Note: the PDK is modified. The flow below ran on ASAP7 with modified .lib files, in which the cells' delays, pin capacitances and power were randomly rescaled. The results are therefore not those of the original ASAP7. The other PDK files (.lef, .gds, wire RC) are unchanged.

**src/rtl/ysyx_22040386_csr.sv**
```systemverilog
// ysyx_22040386_csr: M-mode CSR file, free-running mcycle and ecall/mret trap sequencer.
// Reads and redirect are combinational; all updates commit at the rising edge.
module ysyx_22040386_csr #(
    parameter logic [63:0] MCAUSE_ECALL = 64'd11,
    parameter logic [63:0] MSTATUS_RST = 64'h0000_0000_0000_1800
) (
    input  logic        i_CSR_clk,
    input  logic        i_CSR_rst,
    input  logic        i_CSR_valid,
    input  logic [1:0]  i_CSR_state,
    input  logic        i_CSR_ren,
    input  logic        i_CSR_wen,
    input  logic [11:0] i_CSR_raddr,
    input  logic [11:0] i_CSR_waddr,
    input  logic [2:0]  i_CSR_funct3,
    input  logic [4:0]  i_CSR_rs1_addr,
    input  logic [63:0] i_CSR_wdata,
    input  logic [63:0] i_CSR_pc,
    output logic [63:0] o_CSR_rdata,
    output logic        o_CSR_redirect,
    output logic [63:0] o_CSR_npc
);
    localparam logic [1:0] ST_RW = 2'b01;
    localparam logic [1:0] ST_ECALL = 2'b10;
    localparam logic [1:0] ST_MRET = 2'b11;

    // slots: 0 mstatus, 1 mie, 2 mtvec, 3 mscratch, 4 mepc, 5 mcause, 6 mip, 7 mcycle
    logic [63:0] csr [8];
    logic [3:0]  rsel, wsel;
    logic [63:0] old, wval, ms;
    logic        wr;

    // {hit, slot} for a CSR address
    function automatic logic [3:0] sel(input logic [11:0] a);
        case (a)
            12'h300: sel = 4'b1000;
            12'h304: sel = 4'b1001;
            12'h305: sel = 4'b1010;
            12'h340: sel = 4'b1011;
            12'h341: sel = 4'b1100;
            12'h342: sel = 4'b1101;
            12'h344: sel = 4'b1110;
            12'hB00: sel = 4'b1111;
            default: sel = 4'b0000;
        endcase
    endfunction

    always_comb begin
        rsel = sel(i_CSR_raddr);
        wsel = sel(i_CSR_waddr);
        old = wsel[3] ? csr[wsel[2:0]] : '0;
        ms = csr[0];
        wval = i_CSR_funct3 == 3'b001 ? i_CSR_wdata :
               i_CSR_funct3 == 3'b010 ? (old | i_CSR_wdata) : (old & ~i_CSR_wdata);
        // set/clear with x0 as source must not write
        wr = i_CSR_valid && i_CSR_state == ST_RW && wsel[3] &&
             (i_CSR_funct3 == 3'b001 ||
              ((i_CSR_funct3 == 3'b010 || i_CSR_funct3 == 3'b011) && i_CSR_rs1_addr != 5'd0));
        o_CSR_rdata = (i_CSR_ren && rsel[3]) ? csr[rsel[2:0]] : '0;
        o_CSR_redirect = i_CSR_state[1];
        o_CSR_npc = i_CSR_state == ST_ECALL ? {csr[2][63:2], 2'b00} :
                    i_CSR_state == ST_MRET ? csr[4] : '0;
    end

    always_ff @(posedge i_CSR_clk) begin
        if (i_CSR_rst) begin
            for (int i = 0; i < 8; i++) csr[i] <= (i == 0) ? MSTATUS_RST : '0;
        end else begin
            csr[7] <= csr[7] + 64'd1;
            if (wr) csr[wsel[2:0]] <= wval;
            if (i_CSR_valid && i_CSR_state == ST_ECALL) begin
                csr[4] <= i_CSR_pc;
                csr[5] <= MCAUSE_ECALL;
                csr[0] <= {ms[63:13], 2'b11, ms[10:8], ms[3], ms[6:4], 1'b0, ms[2:0]};
            end
            if (i_CSR_valid && i_CSR_state == ST_MRET)
                csr[0] <= {ms[63:13], 2'b11, ms[10:8], 1'b1, ms[6:4], ms[7], ms[2:0]};
        end
    end

    // decode raises wen only for csr rw or ecall
    assert property (@(posedge i_CSR_clk) disable iff (i_CSR_rst)
        (i_CSR_valid && i_CSR_wen) |-> (i_CSR_state == ST_RW || i_CSR_state == ST_ECALL));
endmodule

```
**config.mk**
```make
export PLATFORM = asap7
export DESIGN_NAME = ysyx_22040386_csr
export DESIGN_NICKNAME = d
export VERILOG_FILES = /design/src/rtl/ysyx_22040386_csr.sv
export SDC_FILE = /design/constraint.sdc
export NUM_CORES = 2
export LEC_CHECK = 0
export BUFFER_PORTS_ARGS = -buffer_cell BUFx2_ASAP7_75t_R
export CAP_MARGIN = 25
export CORE_MARGIN = 1.2
export CORE_UTILIZATION = 40
export CORNER = WC
export DETAILED_ROUTE_END_ITERATION = 6
export HOLD_SLACK_MARGIN = 8.0
export RECOVER_POWER = 100
export SLEW_MARGIN = 15
export SYNTH_ARGS = -nofsm -noshare
export SYNTH_HDL_FRONTEND = slang
export SYNTH_SLANG_ARGS = --single-unit
export WC_NLDM_LIB_FILES = /design/modified/asap7sc7p5t_AO_RVT_SS_nldm_211120.lib /design/modified/asap7sc7p5t_INVBUF_RVT_SS_nldm_220122.lib /design/modified/asap7sc7p5t_OA_RVT_SS_nldm_211120.lib /design/modified/asap7sc7p5t_SIMPLE_RVT_SS_nldm_211120.lib /design/modified/asap7sc7p5t_SEQ_RVT_SS_nldm_220123.lib
```
**constraint.sdc**
```tcl
# times in ps, capacitances in fF
create_clock -name i_CSR_clk -period 780 [get_ports i_CSR_clk]
set_clock_uncertainty 10 [all_clocks]
set_input_delay 78 -clock i_CSR_clk [delete_from_list [all_inputs] [get_ports i_CSR_clk]]
set_output_delay 78 -clock i_CSR_clk [all_outputs]
set_load 1 [all_outputs]
```
**asap7_excerpts/config.mk**
```make
# From asap7/config.mk (excerpt)
# A value set with ?= is a default, which the design's own settings replace.
export DONT_USE_CELLS          = *x1p*_ASAP7* *xp*_ASAP7*
export DONT_USE_CELLS          += SDF* ICG*
export IO_PLACER_H             ?= M4
export IO_PLACER_V             ?= M5
export PLACE_DENSITY ?= 0.60
export MIN_ROUTING_LAYER       ?= M2
export MIN_CLK_ROUTING_LAYER   ?= M4
export MAX_ROUTING_LAYER       ?= M7
```
**asap7_excerpts/tech.lef**
```lef
# From asap7/lef/asap7_tech_1x_201209.lef (excerpt)
LAYER M2
  TYPE ROUTING ;
  DIRECTION HORIZONTAL ;
  WIDTH 0.018 ;
  PITCH 0.045 0.036 ;
END M2
LAYER M3
  TYPE ROUTING ;
  DIRECTION VERTICAL ;
  PITCH 0.036 ;
  WIDTH 0.018 ;
END M3
LAYER M4
  TYPE ROUTING ;
  DIRECTION HORIZONTAL ;
  PITCH 0.048 ;
  WIDTH 0.024 ;
END M4
LAYER M5
  TYPE ROUTING ;
  DIRECTION VERTICAL ;
  PITCH 0.048 ;
  WIDTH 0.024 ;
END M5
LAYER M6
  TYPE ROUTING ;
  DIRECTION HORIZONTAL ;
  PITCH 0.064 ;
  WIDTH 0.032 ;
END M6
LAYER M7
  TYPE ROUTING ;
  DIRECTION VERTICAL ;
  PITCH 0.064 ;
  WIDTH 0.032 ;
  TYPE ROUTING ;
  DIRECTION VERTICAL ;
END M7
# From asap7/lef/asap7sc7p5t_28_R_1x_220121a.lef (excerpt)
SITE asap7sc7p5t
  CLASS CORE ;
  SIZE 0.054 BY 0.270 ;
END asap7sc7p5t
```
**asap7_excerpts/setRC.tcl**
```tcl
# From asap7/setRC.tcl (excerpt)
# Resistance in kohm and capacitance in fF, per um of wire. Final timing uses extracted values instead.
set_layer_rc -layer M2 -resistance 4.62311E-02 -capacitance 1.84542E-01
set_layer_rc -layer M3 -resistance 3.63251E-02 -capacitance 1.53955E-01
set_layer_rc -layer M4 -resistance 2.03083E-02 -capacitance 1.89434E-01
set_layer_rc -layer M5 -resistance 1.93005E-02 -capacitance 1.71593E-01
set_layer_rc -layer M6 -resistance 1.18619E-02 -capacitance 1.76146E-01
set_layer_rc -layer M7 -resistance 1.25311E-02 -capacitance 1.47030E-01
set_wire_rc -signal -resistance 3.23151E-02 -capacitance 1.73323E-01
set_wire_rc -clock -resistance 5.13971E-02 -capacitance 1.44549E-01
```
**asap7_excerpts/modified/cells.lib**
```liberty
/* modified .lib: these are not the original PDK's values */
/* Excerpt of the modified library that the flow read. It holds, for a selection of cell families,
   the type with the most total area after synthesis. Some cells of the worst setup path after
   synthesis are included. Some of that path's arcs have their delay table, with only the index
   points near the path's slews and loads. The other tables are samples, cut to their first index
   points. Units and nominal conditions, the same in each file, are given once. Everything else is
   left out. */
/* /design/modified/asap7sc7p5t_AO_RVT_SS_nldm_211120.lib (modified) */
library (asap7sc7p5t_AO_RVT_SS_nldm_211120) {
  delay_model : table_lookup;
  capacitive_load_unit (1,ff);
  leakage_power_unit : "1pW";
  time_unit : "1ps";
  voltage_unit : "1V";
  nom_voltage : 0.63;
  lu_table_template (delay_template_7x7_x1) {
    variable_1 : input_net_transition;
    variable_2 : total_output_net_capacitance;
  }
  cell (AO21x1_ASAP7_75t_R) {
    area : 0.08748;
    leakage_power () {
      value : 1005.21;
    }
    pin (Y) {
      direction : output;
      function : "(A1 * A2) + (B)";
    }
    pin (A1) {
      direction : input;
      capacitance : 0.519651;
      rise_capacitance : 0.519651;
      fall_capacitance : 0.512131;
    }
    pin (A2) {
      direction : input;
      capacitance : 0.533535;
      rise_capacitance : 0.533294;
      fall_capacitance : 0.533535;
    }
    pin (B) {
      direction : input;
      capacitance : 0.534432;
      rise_capacitance : 0.530594;
      fall_capacitance : 0.534432;
    }
  }
  cell (AOI21x1_ASAP7_75t_R) {
    area : 0.11664;
    pin (Y) {
      direction : output;
      function : "(!A1 * !B) + (!A2 * !B)";
      timing () {
        related_pin : "A2";
        timing_sense : negative_unate;
        timing_type : combinational;
        cell_rise (delay_template_7x7_x1) {
          index_1 ("10, 20, 40, 80");
          index_2 ("0.72, 1.44");
          values ( \
            "17.5545, 22.5475", \
            "20.3279, 25.3194", \
            "24.6695, 30.453", \
            "30.5451, 37.7556" \
          );
        }
      }
    }
    pin (A1) {
      direction : input;
      capacitance : 1.03974;
      rise_capacitance : 1.03102;
      fall_capacitance : 1.03974;
    }
    pin (A2) {
      direction : input;
      capacitance : 0.894206;
      rise_capacitance : 0.894206;
      fall_capacitance : 0.891934;
    }
    pin (B) {
      direction : input;
      capacitance : 1.07701;
      rise_capacitance : 1.07701;
      fall_capacitance : 1.07488;
    }
  }
}
/* /design/modified/asap7sc7p5t_INVBUF_RVT_SS_nldm_220122.lib (modified) */
library (asap7sc7p5t_INVBUF_RVT_SS_nldm_211120) {
  lu_table_template (delay_template_7x7_x1) {
    variable_1 : input_net_transition;
    variable_2 : total_output_net_capacitance;
  }
  cell (BUFx2_ASAP7_75t_R) {
    area : 0.0729;
    leakage_power () {
      value : 1640.73;
    }
    pin (Y) {
      direction : output;
      function : "A";
      timing () {
        related_pin : "A";
        timing_sense : positive_unate;
        timing_type : combinational;
        cell_fall (delay_template_7x7_x1) {
          index_1 ("20, 40");
          index_2 ("2.88, 5.76");
          values ( \
            "22.9403, 27.7594", \
            "27.2338, 32.0337" \
          );
        }
      }
    }
    pin (A) {
      direction : input;
      capacitance : 0.72936;
      rise_capacitance : 0.72936;
      fall_capacitance : 0.72918;
    }
  }
  cell (INVx1_ASAP7_75t_R) {
    area : 0.04374;
    leakage_power () {
      value : 417.223;
    }
    pin (Y) {
      direction : output;
      function : "!A";
      timing () {
        related_pin : "A";
        timing_sense : negative_unate;
        timing_type : combinational;
        cell_rise (delay_template_7x7_x1) {
          index_1 ("5, 10");
          index_2 ("0.72, 1.44");
          values ( \
            "9.83667, 14.4771", \
            "11.5884, 16.2608" \
          );
        }
      }
    }
    pin (A) {
      direction : input;
      capacitance : 0.850786;
      rise_capacitance : 0.850786;
      fall_capacitance : 0.849825;
    }
  }
}
/* /design/modified/asap7sc7p5t_OA_RVT_SS_nldm_211120.lib (modified) */
library (asap7sc7p5t_OA_RVT_SS_nldm_211120) {
  lu_table_template (delay_template_7x7_x1) {
    variable_1 : input_net_transition;
    variable_2 : total_output_net_capacitance;
  }
  power_lut_template (power_template_7x7_x1) {
    variable_1 : input_transition_time;
    variable_2 : total_output_net_capacitance;
  }
  cell (OA21x2_ASAP7_75t_R) {
    area : 0.10206;
    leakage_power () {
      value : 1996.54;
    }
    pin (Y) {
      direction : output;
      function : "(A1 * B) + (A2 * B)";
      internal_power () {
        related_pin : "B";
        when : "(!A1 * A2)";
        rise_power (power_template_7x7_x1) {
          index_1 ("5, 10, 20");
          index_2 ("1.44, 2.88");
          values ( \
            "0.0853455, 0.0890946", \
            "0.0841514, 0.0877684", \
            "0.0821345, 0.08541" \
          );
        }
      }
    }
    pin (A1) {
      direction : input;
      capacitance : 0.559175;
      rise_capacitance : 0.554081;
      fall_capacitance : 0.559175;
    }
    pin (A2) {
      direction : input;
      capacitance : 0.591787;
      rise_capacitance : 0.591787;
      fall_capacitance : 0.590938;
    }
    pin (B) {
      direction : input;
      capacitance : 0.579453;
      rise_capacitance : 0.579453;
      fall_capacitance : 0.572846;
    }
  }
  cell (OA31x2_ASAP7_75t_R) {
    area : 0.2187;
    pin (Y) {
      direction : output;
      function : "(A1 * B1) + (A2 * B1) + (A3 * B1)";
      timing () {
        related_pin : "A2";
        timing_sense : positive_unate;
        timing_type : combinational;
        cell_rise (delay_template_7x7_x1) {
          index_1 ("10, 20, 40, 80");
          index_2 ("1.44, 2.88, 5.76, 11.52");
          values ( \
            "32.1482, 37.3008, 46.0765, 62.0672", \
            "34.7198, 39.8817, 48.6553, 64.6377", \
            "40.4663, 45.6137, 54.2742, 70.2587", \
            "50.2223, 55.4677, 64.2683, 80.3014" \
          );
        }
      }
    }
    pin (A1) {
      direction : input;
      capacitance : 0.895054;
      rise_capacitance : 0.884207;
      fall_capacitance : 0.895054;
    }
    pin (A2) {
      direction : input;
      capacitance : 0.899696;
      rise_capacitance : 0.891363;
      fall_capacitance : 0.899696;
    }
    pin (A3) {
      direction : input;
      capacitance : 1.09446;
      rise_capacitance : 1.09446;
      fall_capacitance : 1.09104;
    }
    pin (B1) {
      direction : input;
      capacitance : 0.508112;
      rise_capacitance : 0.508112;
      fall_capacitance : 0.501898;
    }
  }
}
/* /design/modified/asap7sc7p5t_SIMPLE_RVT_SS_nldm_211120.lib (modified) */
library (asap7sc7p5t_SIMPLE_RVT_SS_nldm_211120) {
  lu_table_template (delay_template_7x7_x1) {
    variable_1 : input_net_transition;
    variable_2 : total_output_net_capacitance;
  }
  power_lut_template (power_template_7x7_x1) {
    variable_1 : input_transition_time;
    variable_2 : total_output_net_capacitance;
  }
  cell (AND2x2_ASAP7_75t_R) {
    area : 0.08748;
    leakage_power () {
      value : 1287.32;
    }
    pin (Y) {
      direction : output;
      function : "(A * B)";
      timing () {
        related_pin : "A";
        timing_sense : positive_unate;
        timing_type : combinational;
        cell_rise (delay_template_7x7_x1) {
          index_1 ("5, 10");
          index_2 ("1.44, 2.88, 5.76");
          values ( \
            "27.1983, 32.6519, 42.2573", \
            "28.5689, 34.0198, 43.6319" \
          );
        }
      }
      internal_power () {
        related_pin : "B";
        rise_power (power_template_7x7_x1) {
          index_1 ("5, 10, 20");
          index_2 ("1.44, 2.88, 5.76");
          values ( \
            "0.106913, 0.111571, 0.115709", \
            "0.105605, 0.109955, 0.114206", \
            "0.102871, 0.1069, 0.110913" \
          );
        }
      }
    }
    pin (A) {
      direction : input;
      capacitance : 0.496721;
      rise_capacitance : 0.496721;
      fall_capacitance : 0.485241;
    }
    pin (B) {
      direction : input;
      capacitance : 0.544331;
      rise_capacitance : 0.543776;
      fall_capacitance : 0.544331;
    }
  }
  cell (NAND2x1_ASAP7_75t_R) {
    area : 0.08748;
    leakage_power () {
      value : 469.154;
    }
    pin (Y) {
      direction : output;
      function : "(!A) + (!B)";
      timing () {
        related_pin : "A";
        timing_sense : negative_unate;
        timing_type : combinational;
        cell_rise (delay_template_7x7_x1) {
          index_1 ("5, 10, 20");
          index_2 ("0.72, 1.44");
          values ( \
            "13.4356, 17.6959", \
            "14.9114, 19.2082", \
            "18.0868, 22.3575" \
          );
        }
      }
    }
    pin (A) {
      direction : input;
      capacitance : 0.952646;
      rise_capacitance : 0.952646;
      fall_capacitance : 0.919193;
    }
    pin (B) {
      direction : input;
      capacitance : 0.952177;
      rise_capacitance : 0.952083;
      fall_capacitance : 0.952177;
    }
  }
  cell (NOR2x1_ASAP7_75t_R) {
    area : 0.08748;
    leakage_power () {
      value : 1203.75;
    }
    pin (Y) {
      direction : output;
      function : "(!A * !B)";
      timing () {
        related_pin : "B";
        timing_sense : negative_unate;
        timing_type : combinational;
        cell_fall (delay_template_7x7_x1) {
          index_1 ("40, 80, 160");
          index_2 ("2.88, 5.76");
          values ( \
            "36.6441, 51.8896", \
            "50.0848, 68.4725", \
            "69.2829, 94.6766" \
          );
        }
      }
    }
    pin (A) {
      direction : input;
      capacitance : 1.31629;
      rise_capacitance : 1.27833;
      fall_capacitance : 1.31629;
    }
    pin (B) {
      direction : input;
      capacitance : 1.33792;
      rise_capacitance : 1.33792;
      fall_capacitance : 1.3355;
    }
  }
  cell (OR2x2_ASAP7_75t_R) {
    area : 0.08748;
    pin (Y) {
      direction : output;
      function : "(A) + (B)";
      timing () {
        related_pin : "A";
        timing_sense : positive_unate;
        timing_type : combinational;
        cell_fall (delay_template_7x7_x1) {
          index_1 ("5, 10, 20");
          index_2 ("1.44, 2.88, 5.76");
          values ( \
            "32.9983, 37.8451, 45.8669", \
            "34.2815, 39.1539, 47.1715", \
            "36.653, 41.5238, 49.5334" \
          );
        }
      }
    }
    pin (A) {
      direction : input;
      capacitance : 0.55818;
      rise_capacitance : 0.548279;
      fall_capacitance : 0.55818;
    }
    pin (B) {
      direction : input;
      capacitance : 0.574449;
      rise_capacitance : 0.574449;
      fall_capacitance : 0.573262;
    }
  }
  cell (OR3x1_ASAP7_75t_R) {
    area : 0.08748;
    leakage_power () {
      value : 721.044;
    }
    pin (Y) {
      direction : output;
      function : "(A) + (B) + (C)";
    }
    pin (A) {
      direction : input;
      capacitance : 0.648031;
      rise_capacitance : 0.648031;
      fall_capacitance : 0.647158;
    }
    pin (B) {
      direction : input;
      capacitance : 0.602866;
      rise_capacitance : 0.595085;
      fall_capacitance : 0.602866;
    }
    pin (C) {
      direction : input;
      capacitance : 0.60348;
      rise_capacitance : 0.592938;
      fall_capacitance : 0.60348;
    }
  }
  cell (XOR2x2_ASAP7_75t_R) {
    area : 0.16038;
    leakage_power () {
      value : 1974.92;
    }
    pin (Y) {
      direction : output;
      function : "(A * !B) + (!A * B)";
      timing () {
        related_pin : "A";
        timing_sense : positive_unate;
        timing_type : combinational;
        when : "!B";
        cell_rise (delay_template_7x7_x1) {
          index_1 ("5, 10, 20");
          index_2 ("1.44, 2.88, 5.76");
          values ( \
            "23.9735, 28.4046, 36.0394", \
            "25.0306, 29.4522, 37.0816", \
            "26.8516, 31.2731, 38.8902" \
          );
        }
      }
    }
    pin (A) {
      direction : input;
      capacitance : 1.0506;
      rise_capacitance : 0.971549;
      fall_capacitance : 1.0506;
    }
    pin (B) {
      direction : input;
      capacitance : 1.11743;
      rise_capacitance : 1.11743;
      fall_capacitance : 1.10751;
    }
  }
}
/* /design/modified/asap7sc7p5t_SEQ_RVT_SS_nldm_220123.lib (modified) */
library (asap7sc7p5t_SEQ_RVT_SS_nldm_220123) {
  lu_table_template (delay_template_7x7) {
    variable_1 : input_net_transition;
    variable_2 : total_output_net_capacitance;
  }
  power_lut_template (passive_power_template_7x1) {
    variable_1 : input_transition_time;
  }
  cell (DFFHQNx1_ASAP7_75t_R) {
    area : 0.2916;
    leakage_power () {
      value : 1888.94;
    }
    pin (QN) {
      direction : output;
      function : "IQN";
      timing () {
        related_pin : "CLK";
        timing_sense : non_unate;
        timing_type : rising_edge;
        cell_rise (delay_template_7x7) {
          index_1 ("5, 10, 20");
          index_2 ("0.72, 1.44, 2.88");
          values ( \
            "57.8705, 64.2891, 74.7993", \
            "59.3884, 65.8027, 76.3178", \
            "62.4798, 68.8899, 79.4011" \
          );
        }
      }
    }
    pin (CLK) {
      direction : input;
      capacitance : 0.56723;
      rise_capacitance : 0.56714;
      fall_capacitance : 0.56723;
      internal_power () {
        when : "(!D * !QN)";
        fall_power (passive_power_template_7x1) {
          index_1 ("5, 10");
          values ( \
            "0.297859, 0.296471" \
          );
        }
      }
    }
    pin (D) {
      direction : input;
      capacitance : 0.666402;
      rise_capacitance : 0.666402;
      fall_capacitance : 0.658694;
    }
    ff (IQN,IQNN) {
      clocked_on : "CLK";
      next_state : "!D";
    }
  }
}
```
The following results are with the modified .lib, not the original.
Use of the excerpt's cells after synthesis
{ "synth_cell_usage": {"columns": ["lib_cell", "n", "area_um2"], "rows": [
  ["DFFHQNx1", 512, 149.299],
  ["AND2x2", 466, 40.766],
  ["OA21x2", 369, 37.660],
  ["BUFx2", 417, 30.399],
  ["AO21x1", 322, 28.169],
  ["OR3x1", 194, 16.971],
  ["NAND2x1", 180, 15.746],
  ["NOR2x1", 146, 12.772],
  ["OA31x2", 50, 10.935],
  ["INVx1", 226, 9.885],
  ["AOI21x1", 67, 7.815],
  ["XOR2x2", 21, 3.368],
  ["OR2x2", 18, 1.575],
  ["types not in the excerpt (18)", 946, 122.589],
  ["all cells", 3934, 487.949]
]} }

Cell delays on the worst setup path before layout
No wires, ideal clock.
{ "synth_launch": {"path_type": "input port to flip-flop", "input_arrival_ps": 78.0} }
{ "synth_path_arcs": {"columns": ["lib_cell", "arc", "edges", "input_slew_ps", "load_fF", "arc_delay_ps", "t_out_ps"], "rows": [
  ["OR2x2", "A to Y", "fall to fall", 0.0, 1.16, 30.8, 108.8],
  ["OR5x1", "E to Y", "fall to fall", 15.1, 1.67, 76.0, 184.7],
  ["BUFx3", "A to Y", "fall to fall", 34.1, 8.62, 29.9, 214.6],
  ["AOI211x1", "C to Y", "fall to rise", 21.8, 3.24, 50.7, 265.3],
  ["NOR2x1", "B to Y", "rise to fall", 89.1, 4.51, 63.1, 328.4],
  ["BUFx3", "A to Y", "fall to fall", 75.4, 7.53, 36.0, 364.4],
  ["BUFx2", "A to Y", "fall to fall", 20.7, 4.46, 25.7, 390.2],
  ["AO221x1", "C to Y", "fall to fall", 17.9, 0.89, 52.7, 442.9],
  ["AOI21x1", "A2 to Y", "fall to rise", 22.7, 0.89, 22.1, 465.0],
  ["OA31x2", "A2 to Y", "rise to rise", 32.2, 4.22, 47.4, 512.4],
  ["AO32x1", "B1 to Y", "rise to rise", 33.3, 0.73, 45.4, 557.9],
  ["BUFx2", "A to Y", "rise to rise", 23.6, 0.67, 17.3, 575.1]
]} }
{ "synth_capture": {"t_arrival_ps": 575.1, "required_ps": 747.6, "slack_ps": 172.5} }

The following results are with the modified .lib, not the original.
==> impl_results.md <==
- Outcome: finished, violations left
- Violated checks: slew limit
- Diode insertion count for antenna repair: 0
- Last element of the critical path: csr[4][55]$_DFFE_PP_
- Crit path max-delay cell type: BUFx2_ASAP7_75t_R
- Clock sink count: 512
- Maximum number of pins on one net before global-route repair: 127
- Worst Max-Slew Pin Slew: 378 ps
- Reg-to-reg setup timing slack: 93 ps
- Final routed DRC violation total: 0
- Sort of element at the end of the critical path: register
- Largest area contributor in the netlist: DFFHQNx1_ASAP7_75t_R
- R2r endpoint: csr[7][63]$_DFF_P_
- Pwr Density: 1990 nW/um^2
- Clock latency on the worst-skew pair: 98 ps
- Flip-flop and latch count after synthesis: 512
- Clock root buffer: BUFx8_ASAP7_75t_R
- Clock-pin transition on the worst setup and hold timing paths: roughly 24 ps
- Number of global-route vias before repair: ~34000
- Die Y: 37.3 um
- Share of the synthesized area in the top cell type: 0.306
- Max Slew Vio Count: 120
- Count of standard-cell rows: 128
- Worst hold path depth: 2
- Part of the Yosys area used for sequential elements: 0.306
- Total count of hold-check failures in the final report: 0
- Sum of routed wire segments on M2: between 5 and 6 mm
- Post-Place Cell Area: between 400 and 500 um^2
- Number of warnings reported in the yosys synthesis log: 1
- Post-Route WL: roughly 16 mm
- Critical Path, Cell by Cell: BUFx2 -> OR2x2 -> OR5x1 -> AOI211x1 -> NOR2x1 -> BUFx2 -> AO221x1 -> OAI21x1 -> AO221x1 -> AO222x2
- Count of filler cells inserted in the layout: 6142
- Maximum level of the CTS H-tree: 1
- Area Overhead vs Synth: 4.70%
- Total negative setup slack: 0 ps
- Worst slew margin relative to its limit: -0.182
- Worst reg2reg startpoint: csr[7][0]$_DFF_P_
- Largest fanout of any net on the critical path: 84
- Worst IR drop on VDD: 1.69 mV
- Fraction of final layout cells sized beyond drive strength 1: 0.414
- Number of flip-flops under the largest register name: 512
- Finished Layout Cells: 4295
- Synth area leaders: DFFHQNx1_ASAP7_75t_R (31%), AND2x2_ASAP7_75t_R (8.4%), OA21x2_ASAP7_75t_R (7.7%)
- Number of cell instances on the worst register-to-register path: 8
- Final layout net count: 4121
- Placeable core area: 1210 um^2
- Drt first-iter violations: between 1000 and 1500
- Final routed wire length divided by cell count: 3.65 um
- Worst Hold Launch: i_CSR_pc[54]
- TritonCTS clock tree: built
- Startpoint type of the worst setup path: input port
- Setup slack after layout: 51.4 ps
- Number of port buffers: 294
- Global-route wire length before repair: 22.0 mm
- Type of the setup path with the least slack: input port to register
- GRT overflow: 0
- Num CTS Buffers: 26
- Syn Area/Cell: 0.124 um^2
- Total I/O pin count: between 200 and 300
- Total global-route track usage: 0.129
- FFs w/ async S/R, synth: 0
- Dpl hpwl: between 9 and 10 mm
- Worst min-delay path category: input port to register
- Leading cell types by count after synthesis: DFFHQNx1_ASAP7_75t_R (512), AND2x2_ASAP7_75t_R (466), BUFx2_ASAP7_75t_R (417)
- Main synth FF type: DFFHQNx1_ASAP7_75t_R
- Most frequent cell after synthesis: DFFHQNx1_ASAP7_75t_R
- Number of violations of the max-capacitance limit: 0
- Post-Route Hold Slack: around 11 ps
- Cell family with most CP delay: compound AO/OA/AOI/OAI gates
- Final setup violation count: 0
- Summed instance area of the synthesized netlist: roughly 490 um^2
- Syn_nets: 4101
- Die width: 37.3 um
- Global placement routability congestion: 0.569
- Number of different library cells in the post-synthesis netlist: 31
- Routed length on M3: 7.46 mm
- Post-detailed-route via-to-cell ratio: 9.42
- First-pass detailed-route iteration total: 5
- Period utilization: 0.934
- Peak clock frequency supported by timing: 1.37 GHz
- Worst endpoint data arrival time: 789 ps
- Top reg by flops: csr
- Post-CTS Setup Bufs: 0
- Max stage delay on crit path: 114 ps
- Post-route antenna net violation count: 0
- Routed length on M4: 1.89 mm
- Number of cells on the critical path: 10
- Post-layout minimum cycle time: 729 ps
- Static leakage: 5120 nW
- DIE AREA: 1390 um^2
- Cells after DPL: 4221
- WP data required: 840 ps
- Worst slack, placed: approximately 38 ps
- Total via count in the routed design: just over 40000
- Core occupancy in the finished layout: 0.424
- Crit. Startpoint: i_CSR_waddr[4]
- Final Instance Area: 511 um^2
- Synthesized instance count: 3934
- Registers with the most flip-flops: csr x512
- Initial Util: 0.405
- Unrepaired setup endpoints after global routing: false
- Total power after layout: between 1 and 1.5 mW
- Maximum clock insertion buffer count: 3
- Buffers and inverters on the worst path: 2
[worst reg2reg max path: cells and delay by family (launching register included)]
family	cells	stage delay (ps)
AO/OA/AOI/OAI	1	42
XOR/XNOR	1	42
flip-flops	1	94
AND/OR/NAND/NOR	6	490
[cell families after synthesis]
| group | count (synthesis) | share of synthesized area |
|---|---|---|
| flops | 512 | 0.306 |
| buf+inv | 648 | 0.0835 |
| xor+xnor | 34 | 0.0112 |
| compound gates | 1634 | 0.398 |
| simple gates | 1106 | 0.202 |
[worst min-delay path by stage]
stage,slack [ps],endpoint
3_5_place_dp,76,csr[1][18]$_SDFFCE_PN0P_
5_1_grt,8,csr[4][45]$_DFFE_PP_
4_1_cts,8,csr[4][54]$_DFFE_PP_
6_report,11,csr[4][54]$_DFFE_PP_
2_1_floorplan,74,csr[2][1]$_SDFFCE_PN0P_
3_3_place_gp,76,csr[6][22]$_SDFFCE_PN0P_
[cell usage in the layout (no fill, tap or decap), types with 3 or more instances in the layout]
master | synthesis | routed
NAND2x1_ASAP7_75t_R | 180 | 180
OR3x1_ASAP7_75t_R | 194 | 194
AO221x1_ASAP7_75t_R | 159 | 159
AO22x1_ASAP7_75t_R | 22 | 22
OR4x1_ASAP7_75t_R | 28 | 28
AO32x1_ASAP7_75t_R | 115 | 115
INVx4_ASAP7_75t_R | 0 | 3
NOR3x1_ASAP7_75t_R | 3 | 3
XOR2x2_ASAP7_75t_R | 21 | 21
OR5x1_ASAP7_75t_R | 13 | 13
INVx2_ASAP7_75t_R | 0 | 3
OR2x2_ASAP7_75t_R | 18 | 18
BUFx8_ASAP7_75t_R | 0 | 9
BUFx5_ASAP7_75t_R | 0 | 10
OAI21x1_ASAP7_75t_R | 236 | 236
OA211x2_ASAP7_75t_R | 177 | 177
XNOR2x2_ASAP7_75t_R | 13 | 13
NOR2x1_ASAP7_75t_R | 146 | 146
INVx1_ASAP7_75t_R | 226 | 225
BUFx3_ASAP7_75t_R | 5 | 20
AND2x2_ASAP7_75t_R | 466 | 466
BUFx10_ASAP7_75t_R | 0 | 4
AND4x1_ASAP7_75t_R | 24 | 24
AND5x1_ASAP7_75t_R | 3 | 3
AND3x1_ASAP7_75t_R | 29 | 29
AO222x2_ASAP7_75t_R | 64 | 64
DFFHQNx1_ASAP7_75t_R | 512 | 512
BUFx16f_ASAP7_75t_R | 0 | 24
AOI221x1_ASAP7_75t_R | 50 | 50
AO21x1_ASAP7_75t_R | 322 | 319
BUFx2_ASAP7_75t_R | 417 | 367
AO21x2_ASAP7_75t_R | 0 | 3
OA21x2_ASAP7_75t_R | 369 | 369
BUFx12f_ASAP7_75t_R | 0 | 6
BUFx6f_ASAP7_75t_R | 0 | 12
OA31x2_ASAP7_75t_R | 50 | 50
AOI21x1_ASAP7_75t_R | 67 | 67
[layout make-up]
type                    instances  area [um^2]  share of cell area
clock buffers                  38         10.7              0.0209
clock inverters                10         1.25             0.00245
inverters                     226         9.93              0.0194
multi-input cells            2774          298               0.583
flip-flops and latches        512          149               0.292
well taps                     321         9.36              0.0183
repair buffers                414         32.4              0.0634
[metal layers]
metal	global-route usage	part of all wire	vias up
M7	0	0	-
M6	0	0.00083	0
M5	0.0186	0.023	7
M4	0.0320	0.12	282
M3	0.262	0.48	2909
M2	0.313	0.38	23000
M1	-	-	14300
[where the power goes]
| group | switching (mW) | internal (mW) |
|---|---|---|
| registers | 0.00500 | 0.409 |
| logic | 0.0648 | 0.0355 |
| clock network | 0.281 | 0.217 |
[repair_timing]
| item | CTS | global route |
|---|---|---|
| endpoints found under the hold margin | 17 | 9 |
| setup endpoints to repair | 0 | 0 |
| hold buffers | 17 | 9 |
| resized for setup | 0 | 0 |
(Power assumes the default switching activity.)
